[config.mk]
export PLATFORM = ihp-sg13g2
export DESIGN_NAME = merge_sort_stream_flat
export DESIGN_NICKNAME = d
export VERILOG_FILES = /design/src/rtl/merge_sort_stream_if.sv /design/src/rtl/merge_sort_stream.sv /design/src/flat_wrapper.sv
export SDC_FILE = /design/constraint.sdc
export NUM_CORES = 1
export LEC_CHECK = 0
export BUFFER_PORTS_ARGS = -buffer_cell sg13g2_buf_2
export CAP_MARGIN = 20
export CORE_MARGIN = 25
export CORE_UTILIZATION = 40
export CTS_BUF_LIST = sg13g2_buf_4 sg13g2_buf_8
export DETAILED_ROUTE_END_ITERATION = 6
export GPL_TIMING_DRIVEN = 0
export PLACE_DENSITY = 0.6
export SYNTH_ARGS = -nofsm -noshare
export SYNTH_HDL_FRONTEND = slang
export SYNTH_SLANG_ARGS = --single-unit
[constraint.sdc]
create_clock -name clk -period 7.6 [get_ports clk]
set_clock_uncertainty 0.15 [all_clocks]
set_input_delay 0.38 -clock clk [delete_from_list [all_inputs] [get_ports clk]]
set_output_delay 0.38 -clock clk [all_outputs]
set_load 0.005 [all_outputs]
[src/rtl/merge_sort_stream_if.sv]
// Stream bundle for merge_sort_stream: producer side (master) and sorter side (slave).
// Optional macro MERGE_SORT_STREAM_IDX_EN adds the out_idx arrival-position tag.
interface merge_sort_stream_if #(
  parameter int DW = 8,
  parameter int N  = 8
);
  localparam int IW = $clog2(N);

  logic          mode_desc;
  logic          in_valid;
  logic          in_ready;
  logic [DW-1:0] in_data;
  logic          out_valid;
  logic          out_ready;
  logic [DW-1:0] out_data;
  logic          out_last;
  logic          busy;
`ifdef MERGE_SORT_STREAM_IDX_EN
  logic [IW-1:0] out_idx;

  modport master (
    output mode_desc, in_valid, in_data, out_ready,
    input  in_ready, out_valid, out_data, out_last, busy, out_idx
  );
  modport slave (
    input  mode_desc, in_valid, in_data, out_ready,
    output in_ready, out_valid, out_data, out_last, busy, out_idx
  );
`else
  modport master (
    output mode_desc, in_valid, in_data, out_ready,
    input  in_ready, out_valid, out_data, out_last, busy
  );
  modport slave (
    input  mode_desc, in_valid, in_data, out_ready,
    output in_ready, out_valid, out_data, out_last, busy
  );
`endif
endinterface

[src/rtl/merge_sort_stream.sv]
// Bottom-up merge sorter: load N words, merge in ping-pong buffers, stream the sorted frame out.
// Optional macro MERGE_SORT_STREAM_IDX_EN carries each word's arrival index through the sort.
module merge_sort_stream #(
  parameter int DW = 8,
  parameter int N  = 8
) (
  input  logic                 clk,
  input  logic                 rst_n,
  merge_sort_stream_if.slave   stream
);
  localparam int              IW    = $clog2(N);
  localparam logic [IW-1:0]   LAST  = IW'(N - 1);
  localparam logic [IW:0]     HALF  = (IW + 1)'(N / 2);
  localparam logic [IW:0]     ONE_W = (IW + 1)'(1);
  localparam logic [IW-1:0]   ONE_I = IW'(1);

  typedef enum logic [1:0] {LOAD, SORT, DRAIN} state_t;
  state_t state, state_nxt;

  logic [DW-1:0] buf0 [N];
  logic [DW-1:0] buf1 [N];

  logic [IW-1:0] wr_cnt, rd_cnt, l, k;
  logic [IW:0]   width, i, j;
  logic          src_sel, desc;
  logic          out_valid_q, out_last_q;
  logic [DW-1:0] out_data_q;

  logic          load_fire, out_fire;
  logic [IW-1:0] left_idx, right_idx;
  logic [DW-1:0] left_val, right_val, sel_val, drain_val;
  logic          left_ok, right_ok, take_left, run_done, pass_done, last_pass;

`ifdef MERGE_SORT_STREAM_IDX_EN
  logic [IW-1:0] tag0 [N];
  logic [IW-1:0] tag1 [N];
  logic [IW-1:0] left_tag, right_tag, sel_tag, drain_tag, out_idx_q;
`endif

  assign load_fire = (state == LOAD) && stream.in_valid;
  assign out_fire  = out_valid_q && stream.out_ready;

  // Merge step: left run is src[l..l+width-1], right run follows it.
  always_comb begin
    left_idx  = l + IW'(i);
    right_idx = l + IW'(width) + IW'(j);
    left_val  = src_sel ? buf1[left_idx]  : buf0[left_idx];
    right_val = src_sel ? buf1[right_idx] : buf0[right_idx];
    drain_val = src_sel ? buf1[rd_cnt]    : buf0[rd_cnt];
    left_ok   = i < width;
    right_ok  = j < width;
    // Ties go left so equal keys keep arrival order.
    take_left = left_ok && (!right_ok ||
                (desc ? (left_val >= right_val) : (left_val <= right_val)));
    sel_val   = take_left ? left_val : right_val;
    run_done  = (i + j + ONE_W) == (width << 1);
    pass_done = k == LAST;
    last_pass = width == HALF;
  end

`ifdef MERGE_SORT_STREAM_IDX_EN
  always_comb begin
    left_tag  = src_sel ? tag1[left_idx]  : tag0[left_idx];
    right_tag = src_sel ? tag1[right_idx] : tag0[right_idx];
    drain_tag = src_sel ? tag1[rd_cnt]    : tag0[rd_cnt];
    sel_tag   = take_left ? left_tag : right_tag;
  end
`endif

  always_ff @(posedge clk or negedge rst_n) begin
    if (!rst_n) state <= LOAD;
    else        state <= state_nxt;
  end

  // NOTE: every signal assigned in this block gets a default first so no latch is inferred.
  always_comb begin
    state_nxt = state;
    unique case (state)
      LOAD:    if (load_fire && wr_cnt == LAST)  state_nxt = SORT;
      SORT:    if (pass_done && last_pass)       state_nxt = DRAIN;
      DRAIN:   if (out_fire && out_last_q)       state_nxt = LOAD;
      default:                                   state_nxt = LOAD;
    endcase
  end

  // NOTE: the buffers are never reset; stale contents are always overwritten before being read.
  always_ff @(posedge clk) begin
    if (load_fire) begin
      buf0[wr_cnt] <= stream.in_data;
`ifdef MERGE_SORT_STREAM_IDX_EN
      tag0[wr_cnt] <= wr_cnt;
`endif
    end else if (state == SORT) begin
      if (src_sel) buf0[k] <= sel_val;
      else         buf1[k] <= sel_val;
`ifdef MERGE_SORT_STREAM_IDX_EN
      if (src_sel) tag0[k] <= sel_tag;
      else         tag1[k] <= sel_tag;
`endif
    end
  end

  always_ff @(posedge clk or negedge rst_n) begin
    if (!rst_n) begin
      wr_cnt      <= '0;
      rd_cnt      <= '0;
      l           <= '0;
      k           <= '0;
      width       <= '0;
      i           <= '0;
      j           <= '0;
      src_sel     <= 1'b0;
      desc        <= 1'b0;
      out_valid_q <= 1'b0;
      out_last_q  <= 1'b0;
      out_data_q  <= '0;
`ifdef MERGE_SORT_STREAM_IDX_EN
      out_idx_q   <= '0;
`endif
    end else begin
      unique case (state)
        LOAD: if (load_fire) begin
          if (wr_cnt == '0) desc <= stream.mode_desc;
          wr_cnt <= wr_cnt + ONE_I;
          if (wr_cnt == LAST) begin
            wr_cnt  <= '0;
            width   <= ONE_W;
            l       <= '0;
            i       <= '0;
            j       <= '0;
            k       <= '0;
            src_sel <= 1'b0;
          end
        end
        SORT: begin
          k <= k + ONE_I;
          if (take_left) i <= i + ONE_W;
          else           j <= j + ONE_W;
          if (run_done) begin
            l <= l + IW'(width << 1);
            i <= '0;
            j <= '0;
          end
          if (pass_done) begin
            src_sel <= ~src_sel;
            width   <= width << 1;
            l       <= '0;
            k       <= '0;
          end
        end
        DRAIN: begin
          // rd_cnt indexes the next word to move into the output register.
          if (!out_valid_q || (out_fire && !out_last_q)) begin
            out_valid_q <= 1'b1;
            out_data_q  <= drain_val;
            out_last_q  <= rd_cnt == LAST;
            rd_cnt      <= rd_cnt + ONE_I;
`ifdef MERGE_SORT_STREAM_IDX_EN
            out_idx_q   <= drain_tag;
`endif
          end else if (out_fire) begin
            out_valid_q <= 1'b0;
            out_last_q  <= 1'b0;
            out_data_q  <= '0;
            rd_cnt      <= '0;
`ifdef MERGE_SORT_STREAM_IDX_EN
            out_idx_q   <= '0;
`endif
          end
        end
        default: ;
      endcase
    end
  end

  assign stream.in_ready  = state == LOAD;
  assign stream.busy      = state != LOAD;
  assign stream.out_valid = out_valid_q;
  assign stream.out_data  = out_data_q;
  assign stream.out_last  = out_last_q;
`ifdef MERGE_SORT_STREAM_IDX_EN
  assign stream.out_idx   = out_idx_q;
`endif

endmodule

[src/flat_wrapper.sv]
// flat-port wrapper written by rule: the top's interface ports become plain ports
module merge_sort_stream_flat 
#(
  parameter int DW = 8,
  parameter int N  = 8
)
  (clk, rst_n, stream_mode_desc, stream_in_valid, stream_in_data, stream_out_ready, stream_in_ready, stream_out_valid, stream_out_data, stream_out_last, stream_busy);
  merge_sort_stream_if #(.DW(DW), .N(N)) stream_i ();
  input  logic clk;
  input  logic rst_n;
  input wire logic [$bits(stream_i.mode_desc)-1:0] stream_mode_desc;
  input wire logic [$bits(stream_i.in_valid)-1:0] stream_in_valid;
  input wire logic [$bits(stream_i.in_data)-1:0] stream_in_data;
  input wire logic [$bits(stream_i.out_ready)-1:0] stream_out_ready;
  output wire logic [$bits(stream_i.in_ready)-1:0] stream_in_ready;
  output wire logic [$bits(stream_i.out_valid)-1:0] stream_out_valid;
  output wire logic [$bits(stream_i.out_data)-1:0] stream_out_data;
  output wire logic [$bits(stream_i.out_last)-1:0] stream_out_last;
  output wire logic [$bits(stream_i.busy)-1:0] stream_busy;
  assign stream_i.mode_desc = stream_mode_desc;
  assign stream_i.in_valid = stream_in_valid;
  assign stream_i.in_data = stream_in_data;
  assign stream_i.out_ready = stream_out_ready;
  assign stream_in_ready = stream_i.in_ready;
  assign stream_out_valid = stream_i.out_valid;
  assign stream_out_data = stream_i.out_data;
  assign stream_out_last = stream_i.out_last;
  assign stream_busy = stream_i.busy;
  merge_sort_stream #(.DW(DW), .N(N)) u_core (.clk(clk), .rst_n(rst_n), .stream(stream_i));
endmodule
# After elaboration in Yosys (flattened, before gate mapping)
# Memory sizes are Yosys's and may differ from the RTL's.
# Cells that the tools add are included.
op_classes:
  n_addsub: 11
  multipliers: 0
  div_mod_pow: 0
  magnitude_cmp: 4
  eq_ne: 16
  shift: 0
  n_mux: 53
  n_bitwise: 1
  n_reduce_logical: 27
op_table:
  columns: ["op", "n"]
  rows:
  - ["8-bit 2-to-1 mux", 7]
  - ["4-bit 2-to-1 mux", 9]
  - ["3-bit 2-to-1 mux", 9]
  - ["4-bit case mux with 2 select lines", 3]
  - ["1-bit 2-to-1 mux", 18]
  - ["4-bit AND reduction", 4]
  - ["3-bit adder", 4]
  - ["4-bit by 1-bit adder with 4-bit output (second input constant)", 3]
  - ["2-bit by 1-bit != test with 1-bit output (second input constant)", 6]
  - ["3-bit case mux with 2 select lines", 2]
  - ["3-bit by 1-bit adder with 3-bit output (second input constant)", 3]
  - ["3-bit equality test (second input constant)", 3]
  - ["3-bit AND reduction", 3]
  - ["8-bit >= comparator", 1]
  - ["8-bit less-or-equal comparator", 1]
  - ["4-bit < comparator", 2]
  - ["8-bit OR reduction", 1]
  - ["1-bit logical AND", 7]
  - ["2-bit 2-to-1 mux", 3]
  - ["3-bit by 1-bit != test with 1-bit output (second input constant)", 2]
  - ["2-bit case mux with 3 select lines", 1]
  - ["2-bit nonzero test", 3]
  - ["4-bit adder", 1]
  - ["4-bit by 3-bit equality test with 1-bit output (second input constant)", 1]
  - ["11 further kinds", 15]
word_totals:
  reg_bits: 38
  latch_bits: 0
  ram_bits: 128
  mem_bits_ro: 0
  in_bits: 13
  out_inout_bits: 12
  elab_cells: 127
  memories: 2
memory_table:
  columns: ["memory", "words", "width", "read_ports", "rd_ports_with_merged_regs", "wr", "line", "text"]
  rows:
  - ["u_core.buf0", 8, 8, 3, 0, 1, "merge_sort_stream.sv:20", "logic [DW-1:0] buf0 [N];"]
  - ["u_core.buf1", 8, 8, 3, 0, 1, "merge_sort_stream.sv:21", "logic [DW-1:0] buf1 [N];"]

# Longest topological paths before layout
# Gate-level depths: netlist of the first run.
# An unclocked memory read counts as a cell.
logic_depth:
  word_depth: 11
  mapped_depth: 20
  mapped_depth_nobuf: 13

# Least setup slack after synthesis of the first run
# No wires, ideal clock.
synth_timing:
  kind: "register -> register"
  start: "register u_core.i[2]"
  end: "memory u_core.buf1[0][1]"
  setup_time_ns: 0.130
  arrival_ns: 2.425
  required_time_ns: 7.320
  slack_ns: 4.895
  stages_incl_launch_ff: 20
  path_buffers: 6
  period_less_slack_ns: 2.705
  cell_sequence: "dfrbpq_1 -> buf_8 -> xor2_1 -> xnor2_1 -> buf_4 -> buf_8 -> mux2_1 -> a21o_1 -> a22oi_1 -> nand2_2 -> xnor2_1 -> or4_1 -> or4_1 -> nand4_1 -> and3_2 -> buf_8 -> mux2_1 -> buf_8 -> buf_8 -> o21ai_1"
synth_via:
  elab_chain_cells: 8
  elab_cells_between_ends: 11
  cone_classes: "add/sub: 1; order compare: 3; mux: 3; reduce/logical: 2; memory: 2"
synth_lines:
  columns: ["element", "line", "text"]
  rows:
  - ["start: declaration", "merge_sort_stream.sv:24", "logic [IW:0] width, i, j;"]
  - ["start signal: assignment", "merge_sort_stream.sv:137", "if (take_left) i <= i + ONE_W;"]
  - ["3-bit adder", "merge_sort_stream.sv:45", "left_idx = l + IW'(i);"]
  - ["memory 8 x 8 bit (on tied branches)", null, null]
  - ["8-bit 2-to-1 mux", "merge_sort_stream.sv:47", "left_val = src_sel ? buf1[left_idx] : buf0[left_idx];"]
  - ["8-bit less-or-equal comparator or 8-bit >= comparator (tied branches)", "merge_sort_stream.sv:54", "(desc ? (left_val >= right_val) : (left_val <= right_val)));"]
  - ["1-bit 2-to-1 mux", "merge_sort_stream.sv:54", null]
  - ["1-bit logical OR", "merge_sort_stream.sv:53", "take_left = left_ok && (!right_ok ||"]
  - ["1-bit logical AND", "merge_sort_stream.sv:53", null]
  - ["8-bit 2-to-1 mux *", "merge_sort_stream.sv:55", "sel_val = take_left ? left_val : right_val;"]
  - ["end: declaration", "merge_sort_stream.sv:21", null]
# Every way passes the cells marked *; elsewhere a longest branch is shown, timed or not.

# Final worst setup path of the first run
layout_timing:
  start: "register u_core.i[2]"
  end: "memory u_core.buf0[4][0]"
layout_via:
  elab_chain_cells: 9
  elab_cells_between_ends: 12
  cone_classes: "add/sub: 1; order compare: 3; mux: 4; reduce/logical: 2; memory: 2"
layout_lines:
  columns: ["element", "line"]
  rows:
  - ["3-bit adder", "merge_sort_stream.sv:45"]
  - ["memory 8 x 8 bit (on tied branches)", null]
  - ["8-bit 2-to-1 mux", "merge_sort_stream.sv:47"]
  - ["8-bit less-or-equal comparator or 8-bit >= comparator (tied branches)", "merge_sort_stream.sv:54"]
  - ["1-bit 2-to-1 mux", "merge_sort_stream.sv:54"]
  - ["1-bit logical OR", "merge_sort_stream.sv:53"]
  - ["1-bit logical AND", "merge_sort_stream.sv:53"]
  - ["8-bit 2-to-1 mux *", "merge_sort_stream.sv:55"]
  - ["8-bit 2-to-1 mux (no source line) *", null]
  - ["end: declaration", "merge_sort_stream.sv:20"]
# Marks and branches as above.

==> results of run 1 <==
sequential cells by signal, indices dropped and copies added (netlist names), 2 cells and up:
signal and flops:
u_core.stream.out_data 8, u_core.i 4, u_core.k 3, u_core.j 4, u_core.buf1 64, u_core.state 2
u_core.l 2, u_core.wr_cnt 3, u_core.buf0 64, u_core.rd_cnt 3, u_core.width 4
kinds of logic after synthesis:
logic type	Yosys count	share of synthesized area, %
XOR/XNOR	29	1.95
other	1	0.0336
flip-flops	165	37.4
AND/OR/NAND/NOR	464	18.3
buffers and inverters	222	9.88
multiplexers	136	18.1
AO/OA/AOI/OAI	312	14.3
cells in the mapped netlist, drive strengths merged (16+ instances only):
master    n  area, sq um
and2     16          145
nor4     21          229
mux2     64         1160
mux4     72         2740
nand2   123          900
inv      80          435
nand2b   17          154
nand3    40          363
a21o     25          318
a221oi   18          261
o21ai   143         1300
a21oi    86          780
dfrbpq  165         8080
a22oi    40          434
nor3     64          581
xnor2    19          276
buf     142         1700
nor2    120          882
layout make-up:
cell class,count,share of cell area [%]
clock buffer,49,4.70
inverter,80,1.77
multi-input combinational,941,46.3
buffer,142,6.90
clock inverter,5,0.111
timing repair buffer,117,3.63
tie,128,3.78
sequential,165,32.9
how the worst min path moves through the flow:
stage,cells after the start,slack (ns),end
final,3,0.09,u_core.desc$_DFFE_PN0P_
after global routing,3,0.07,u_core.desc$_DFFE_PN0P_
after CTS,3,0.07,u_core.desc$_DFFE_PN0P_
after detailed placement,1,0.15,u_core.wr_cnt[0]$_DFFE_PN0P_
after global placement,1,0.15,u_core.wr_cnt[0]$_DFFE_PN0P_
after floorplan,1,0.13,u_core.wr_cnt[0]$_DFFE_PN0P_
metrics by stage:
| step | cell area (sq um) | setup slack [ns] | std cells | hold WS [ns] |
|---|---|---|---|---|
| floorplan | 22500 | 4.90 | 1456 | 0.130 |
| global placement | 22700 | 4.48 | 1480 | 0.148 |
| detailed placement | 23400 | 3.04 | 1573 | 0.154 |
| CTS | 24600 | 3.01 | 1627 | 0.0700 |
| global route | 24600 | 2.71 | 1627 | 0.0663 |
| finish | 24600 | 2.94 | 1627 | 0.0909 |
metal layers:
layer	wire length [um]	global-route usage, %	up-vias	share of wire, %
Metal1	-	-	5391	-
Metal2	28100	22.9	5343	45
Metal3	28600	16.9	594	46
Metal4	5770	1.63	41	9.2
Metal5	313	0.0727	-	0.50
worst max-delay path: cells and delay by family (launching register included):
kind	cells	cell delay, ns
buffers and inverters	12	2.09
muxes	2	0.45
and+or+nand+nor	6	0.79
xor gates and xnor gates	2	0.39
AOI/OAI and AO/OA	3	0.44
DFF	1	0.19
==> results.md, run 1 <==
* RSZ-0062 raised after global routing: no
* GPL Wtd Cong at 0.534
* Worst min-delay path class: primary input to flip-flop
* DRT Wirelength at 62700 um
* Area of the core at 53500 sq um
* #FFs+latches synth at 165
* FF-to-FF Start: u_core.i[2]$_DFFE_PN0P_
* Syn Area/Cell at 16.3 sq um
* Slowest-stage cell, CP: buf_1
* Flop-to-flop setup slack at 2.94 ns
* TritonRoute pass-1 iters at 4
* Final period util at 61.3%
* Critical path data arrival time at 4.68 ns
* Post_cts resized at 0
* Mapped Area at 21600 sq um
* Setup violators final at 0
* Avg Vias per Cell at 6.99
* Reg clk slew, reported paths at 0.03 ns
* Initial Utilization at 40.4%
* Commonest non-fill, non-tap cells in the layout: buf_1 (171), dfrbpq_1 (165), o21ai_1 (143)
* Crit Path Class: flip-flop to flip-flop
* Chip Width at 282 um
* Total grt overflow at 0
* CP required at 7.62 ns
* Largest net degree at the start of global routing at 17
* Total Routing Usage GR at 10.2%
* Detailed placement HPWL at 51200 um
* Worst hold start: stream_mode_desc
* Register area at 8080 sq um
* Share of the core filled with cells at 46.0%
* N_diodes at 0
* Routed Antenna Nets at 0
* Commonest non-fill, non-tap cell in the layout: buf_1
* Hold buffer count at CTS at 0
* Post-CTS Setup Inserts at 0
* CP Launch Point: u_core.i[2]$_DFFE_PN0P_
* Most frequent CP cell: buf_1
* Critical Path Sink: u_core.buf0[4][0]$_DFFE_PP_
* Status: finished with violations
* Global-route wire length before repair at 90400 um
* Worst-margin pin slew at 0.537 ns
* Top Ports at 25
* Area of the die at 79700 sq um
* Clock H-tree levels at 5
* Root buf cell: buf_8
* Worst-path fanout max at 8
* Synth Flop Type: dfrbpq_1
* TritonCTS Buffers at 49
* Antenna violations before repair at 0
* Area of the multi-input gates at 11400 sq um
* Tapcells at 0
* Library cells used by synthesis at 34
* Worst skew pair latency at 0.32 ns
* Total of max-cap violations at 0
* Clock sinks at 165
* Crit. End Element: flip-flop
* Final Max Slew Viols at 0
* DR vias at 11400
* RR Endpoint: u_core.buf0[4][0]$_DFFE_PP_
* Nets at 1637
* CP peak stage delay at 0.36 ns
* FILL cells at 3197
* Number of port buffers at 24
* Post-Syn Instances at 1329
* Die height at 282 um
* Iteration-0 DRC Markers at 1032
* Cells on worst reg2reg path at 25
* TritonCTS clock tree: built
* Area delta synth->final at 13.9%
* Share of post-route cells with drive strength above 1 at 8.79%
* CP startpoint kind: flip-flop
* Worst rel slew slack at 78.6%
* Violated checks: fanout limit
* YS warnings at 1
* Post-route setup TNS at 0 ns
* Max-fanout violation count at 1
* Hold Vio Cnt, Final at 0
* Sequential-to-total area share from yosys stat at 37.4%
* Post-route DRC at 0
* Vias in the first global route at 11100
* Tmin final at 4.66 ns
* Clock buffer depth at 3
* FMAX at 0.215 GHz
* Cell Rows at 61
* WL per Instance at 38.6 um
Power of run 1 is not shown: default switching activity piles up to over one toggle a cycle in this logic, so the estimate is an artifact.
==> inputs of run 2 (changes only) <==
clock period = 4.31 ns   (was 7.6 ns; I/O delays follow)
==> run 2 against run 1 <==
  * Clock-buffer cell count stayed put
  * Utilization is 0.22 points higher
  * Critical path type unchanged
  * Die area stayed put
  * Wire length hardly changed
  * The run still ends with fanout limit unresolved
  * Critical endpoint unchanged
  * First-iteration DRC count is 9.0% lower
==> results.md, run 2 (synthesis results as in run 1) <==
* DRT Wirelength at 62800 um (about the same)
* Commonest non-fill, non-tap cell in the layout: buf_1
* Metal3 Wirelength at 28600 um (+0.29%)
* WL Metal2 at 28200 um (+0.24%)
* Detailed placement HPWL at 51200 um (unchanged)
* Total Routing Usage GR at 10.2% (about the same)
* Reg clk slew, reported paths at 0.03 ns (about the same)
* Worst-path fanout max at 8 (unchanged)
* Area of the core at 53500 sq um (unchanged)
* Flop-to-flop setup slack at 0.22 ns (-2.72 ns)
* Area delta synth->final at 14.4%
* Root buf cell: buf_8
* Final period util at 95.0% (+34 points)
* Antenna violations before repair at 0 (unchanged)
* Worst-margin pin slew at 0.549 ns (+0.0127 ns)
* Initial Utilization at 40.4% (unchanged)
* Cell family with most CP delay: buffers and inverters
* Hold Vio Cnt, Final at 0 (unchanged)
* Placement Cell Area at 23400 sq um (unchanged)
* Clock H-tree levels at 5 (unchanged)
* Iteration-0 DRC Markers at 939 (-9.0%)
* Total grt overflow at 0 (unchanged)
* Worst min-delay path class: primary input to flip-flop
* Crit. End Element: flip-flop
* CP peak stage delay at 0.24 ns (-0.12 ns)
* FMAX at 0.244 GHz (+14%)
* Wire length on Metal4 at 5680 um (-1.5%)
* Tapcells at 0 (unchanged)
* Post-route DRC at 0 (unchanged)
* Final Max Slew Viols at 0 (unchanged)
* Chip Width at 282 um (unchanged)
* TritonRoute pass-1 iters at 5 (+1)
* Share of the core filled with cells at 46.2% (+0.22 points)
* Clock sinks at 165 (unchanged)
* Critical path data arrival time at 4.11 ns (-0.57 ns)
* Share of post-route cells with drive strength above 1 at 9.24% (+0.45 points)
* Avg Vias per Cell at 6.97 (-0.31%)
* N_diodes at 0 (unchanged)
* DR vias at 11400 (+0.18%)
* Final instance area at 24700 sq um (+0.47%)
* CP startpoint kind: flip-flop
* Crit Path Class: flip-flop to flip-flop
* Max-fanout violation count at 1 (unchanged)
* GPL Wtd Cong at 0.534 (unchanged)
* Tmin final at 4.09 ns (-0.566 ns)
* TritonCTS clock tree: built
* Violated checks: fanout limit
* Nets at 1645 (+0.49%)
* Commonest non-fill, non-tap cells in the layout: buf_1 (169), dfrbpq_1 (165), o21ai_1 (143)
* Vias in the first global route at 11100 (+0.081%)
* CP required at 4.33 ns (-3.29 ns)
* Clock buffer depth at 3 (unchanged)
* Cell Rows at 61 (unchanged)
* Total of max-cap violations at 0 (unchanged)
* Number of port buffers at 24 (unchanged)
* RSZ-0062 raised after global routing: no
* Area of the die at 79700 sq um (unchanged)
* Post-route setup TNS at 0 ns (unchanged)
* Status: finished with violations
* Worst skew pair latency at 0.32 ns (about the same)
* Top Ports at 25 (unchanged)
* Global-route wire length before repair at 90500 um (about the same)
* Placed insts at 1573 (unchanged)
* Non-Filler Instances at 1635 (+0.49%)
* Routed Antenna Nets at 0 (unchanged)
* TritonCTS Buffers at 49 (unchanged)
* WL per Instance at 38.4 um (-0.42%)
* Die height at 282 um (unchanged)
* Setup violators final at 0 (unchanged)
* Worst rel slew slack at 78.1% (-0.51 points)
* Largest net degree at the start of global routing at 17 (unchanged)
* WP buf/inv at 12 (unchanged)
* Slowest-stage cell, CP: xor2_1
## run 2: cell count changes in the layout (fill, tap and decap cells not counted)
cell and delta:
and2_2 +1, and2_1 -1, buf_4 +3, buf_2 +4, buf_1 -2, dlygate4sd3_1 +3
## run 2: cell type report
cell class,count,area (sq um)
buffer,142,1700
clock buffer,49,1160
clock inverter,5,27.2
fill,3192,28700
inverter,80,435
multi-input combinational,941,11400
sequential,165,8080
tie,128,929
timing repair buffer,125,1010
## run 2: worst min-delay path, delay by kind of cell
family	cells	cell delay, ns
and+or+nand+nor	2	0.19
AOI/OAI and AO/OA	2	0.09
buffers and inverters	1	0.06
## run 2: metal layers
metal   global-route usage, %  vias to the layer above  share of wire, %
Metal5                 0.0727                        -              0.47
Metal3                   16.9                      585                46
Metal4                   1.58                       37               9.0
Metal2                   22.9                     5361                45
Metal1                      -                     5406                 -
## run 2: per-stage QoR
step / hold slack, ns / worst slack [ns]
after floorplan: 0.130 / 1.61
after global placement: 0.148 / 1.19
after detailed placement: 0.154 / -0.246
after CTS: 0.117 / 0.0540
after global routing: 0.129 / 0.00609
final: 0.137 / 0.217
## run 2: final timing paths
check / startpoint / to / depth (start not counted)
min in group asynchronous: rst_n / u_core.stream.out_data[5]$_DFFE_PN0P_ / 2
worst min register to register: u_core.wr_cnt[0]$_DFFE_PN0P_ / u_core.wr_cnt[0]$_DFFE_PN0P_ / 1
worst max register to register: u_core.i[2]$_DFFE_PN0P_ / u_core.buf0[4][0]$_DFFE_PP_ / 25
worst min-delay path: stream_in_data[1] / u_core.buf0[4][1]$_DFFE_PP_ / 5
worst max-delay path: u_core.i[2]$_DFFE_PN0P_ / u_core.buf0[4][0]$_DFFE_PP_ / 25
max in group asynchronous: rst_n / u_core.i[2]$_DFFE_PN0P_ / 4
## run 2: what timing repair did
| item | 4_1_cts | 5_1_grt |
|---|---|---|
| endpoints found under the hold margin | 3 | 0 |
| setup buffers | 0 | 5 |
| hold buffers | 3 | 0 |
| pin swaps | 0 | 4 |
| endpoints found under the setup margin | 50 | 32 |
| resized for setup | 2 | 5 |
Power of run 2 is left out for the same reason.
==> inputs of run 3 (changes only) <==
CORE_ASPECT_RATIO = 1.75   (was default)
==> run 3 against run 2 <==
  * The flow still finishes with violations (fanout limit)
  * Worst hold slack worse by 0.0050 ns
  * Critical path depth stayed put
  * Register-to-register slack worse by 0.12 ns
  * Via count is 3.1% higher
  * Sequential share of layout area hardly changed
  * Wire length is 2.2% higher
  * First-iteration DRC count is 15% higher
  * Final cell count hardly changed
  * Clock-buffer cell count stayed put
==> results.md, run 3 (synthesis results as in run 1) <==
* Final Max Slew Viols at 0 (unchanged)
* Area delta synth->final at 14.5% (about the same)
* Top Ports at 25 (unchanged)
* CP Launch Point: u_core.j[1]$_DFFE_PN0P_
* WL per Instance at 39.2 um (+2.1%)
* Cell Rows at 80 (+31%)
* Total of max-cap violations at 0 (unchanged)
* Max-fanout violation count at 1 (unchanged)
* Violated checks: fanout limit
* Vias in the first global route at 11000 (-1.0%)
* Post-route setup TNS at 0 ns (unchanged)
* Worst hold start: stream_in_data[4]
* Clock H-tree levels at 5 (unchanged)
* Placed insts at 1572 (-0.064%)
* Crit. End Element: flip-flop
* Non-Filler Instances at 1636 (+0.061%)
* Nets at 1646 (+0.061%)
* Wire length on Metal4 at 11000 um (+95%)
* Die height at 357 um (+27%)
* Initial Utilization at 40.8% (+0.36 points)
* WL Metal2 at 31600 um (+12%)
* Final period util at 97.7% (+2.8 points)
* Worst skew pair latency at 0.32 ns (about the same)
* Iteration-0 DRC Markers at 1081 (+15%)
* DP Worst Slack at -0.225 ns (+0.0201 ns)
* DR vias at 11700 (+3.1%)
* Avg Vias per Cell at 7.18 (+3.0%)
* TritonRoute pass-1 iters at 5 (unchanged)
* Critical path data arrival time at 4.23 ns (+0.12 ns)
* Routed Antenna Nets at 0 (unchanged)
* Global-route wire length before repair at 90400 um (-0.10%)
* Largest net degree at the start of global routing at 17 (unchanged)
* FF-to-FF Start: u_core.j[1]$_DFFE_PN0P_
* Worst-margin pin slew at 0.579 ns (+0.0293 ns)
* Setup violators final at 0 (unchanged)
* Crit Path Class: flip-flop to flip-flop
* Chip Width at 226 um (-20%)
* Status: finished with violations
* Total grt overflow at 0 (unchanged)
* Area of the die at 80700 sq um (+1.1%)
* Area of the core at 53000 sq um (-0.89%)
* Detailed placement HPWL at 52700 um (+3.0%)
* Root buf cell: buf_8
* Number of port buffers at 24 (unchanged)
* TritonCTS clock tree: built
* CP startpoint kind: flip-flop
* Reg clk slew, reported paths at 0.03 ns (about the same)
* CP required at 4.33 ns (about the same)
* GPL Wtd Cong at 0.616 (+15%)
* Clock sinks at 165 (unchanged)
* Worst rel slew slack at 76.9% (-1.2 points)
* Worst-path fanout max at 8 (unchanged)
* Antenna violations before repair at 0 (unchanged)
* Share of post-route cells with drive strength above 1 at 9.78% (+0.54 points)
* Worst min-delay path class: primary input to flip-flop
* Commonest non-fill, non-tap cells in the layout: dfrbpq_1 (165), buf_1 (160), o21ai_1 (143)
* DRT Wirelength at 64100 um (+2.2%)
* FILL cells at 3162 (-0.94%)
* Hold Vio Cnt, Final at 0 (unchanged)
* N_diodes at 0 (unchanged)
* Tapcells at 0 (unchanged)
* Post-route DRC at 0 (unchanged)
* Total Routing Usage GR at 10.5% (+0.29 points)
* TritonCTS Buffers at 49 (unchanged)
* Clock buffer depth at 3 (unchanged)
* FMAX at 0.237 GHz (-2.8%)
* Worst setup margin at 0.0980 ns (-0.119 ns)
* Commonest non-fill, non-tap cell in the layout: dfrbpq_1
* Tmin final at 4.21 ns (+0.119 ns)
* Metal3 Wirelength at 21400 um (-25%)
-- run 3: changes by cell type in the layout (fill, tap and decap cells not counted) --
cell / before / now
buf_2: 43 / 54
buf_1: 169 / 160
and2_1: 15 / 16
and2_2: 1 / 0
buf_4: 23 / 22
-- run 3: stage by stage --
stage / hold WS [ns] / instance area (sq um) / util, %
floorplan: 0.130 / 22500 / -
global placement: 0.144 / 22700 / 42.9
detailed placement: 0.155 / 23400 / 44.2
CTS: 0.106 / 24700 / 46.6
global route: 0.112 / 24700 / 46.7
finish: 0.132 / 24700 / 46.7
-- run 3: worst paths after layout --
path,to,slack (ns),cells after the start
worst max-delay path,u_core.buf0[6][6]$_DFFE_PP_,0.1,25
worst min-delay path,u_core.buf0[1][4]$_DFFE_PP_,0.13,5
worst max register to register,u_core.buf0[6][6]$_DFFE_PP_,0.1,25
worst min register to register,u_core.wr_cnt[0]$_DFFE_PN0P_,0.16,1
max in group asynchronous,u_core.wr_cnt[0]$_DFFE_PN0P_,3.24,4
min in group asynchronous,u_core.width[3]$_DFFE_PN0P_,0.16,2
-- run 3: per-layer routing --
layer	up-vias	share of wire (%)	global-route usage [%]
Metal1	5422	-	-
Metal3	808	33	12.2
Metal4	19	17	3.87
Metal5	-	0.083	0
Metal2	5490	49	28.0
-- run 3: critical path: stages, from the launching register on --
cell and delay [ns]:
dfrbpq_1 0.19, buf_8 0.07, buf_1 0.17, xnor2_1 0.13, buf_2 0.11, xnor2_1 0.12
buf_8 0.13, buf_8 0.08, buf_2 0.16, buf_8 0.11, buf_1 0.21, nor2_2 0.19
a221oi_1 0.28, a221oi_1 0.15, buf_2 0.12, or4_1 0.24, or4_1 0.22, nand4_1 0.07
and3_2 0.17, buf_8 0.09, buf_2 0.15, mux2_1 0.22, buf_8 0.11, buf_8 0.08
buf_1 0.19, o21ai_1 0.16
-- run 3: repair_timing --
action / CTS / global route
endpoints found under the setup margin: 56 / 56
pin swaps: 2 / 4
setup buffers: 2 / 5
resized for setup: 3 / 12
hold endpoints to repair: 3 / 0
hold buffers: 3 / 0
-- run 3: layout make-up --
cell class | instances | area, sq um | share of cell area, %
tie cells | 128 | 929 | 3.76
clock buffers | 49 | 1160 | 4.67
clock inverters | 5 | 27.2 | 0.110
plain buffers | 142 | 1700 | 6.87
inverters | 80 | 435 | 1.76
multi-input cells | 941 | 11400 | 46.0
flip-flops and latches | 165 | 8080 | 32.7
repair buffers | 126 | 1030 | 4.15
Power of run 3 is left out for the same reason.
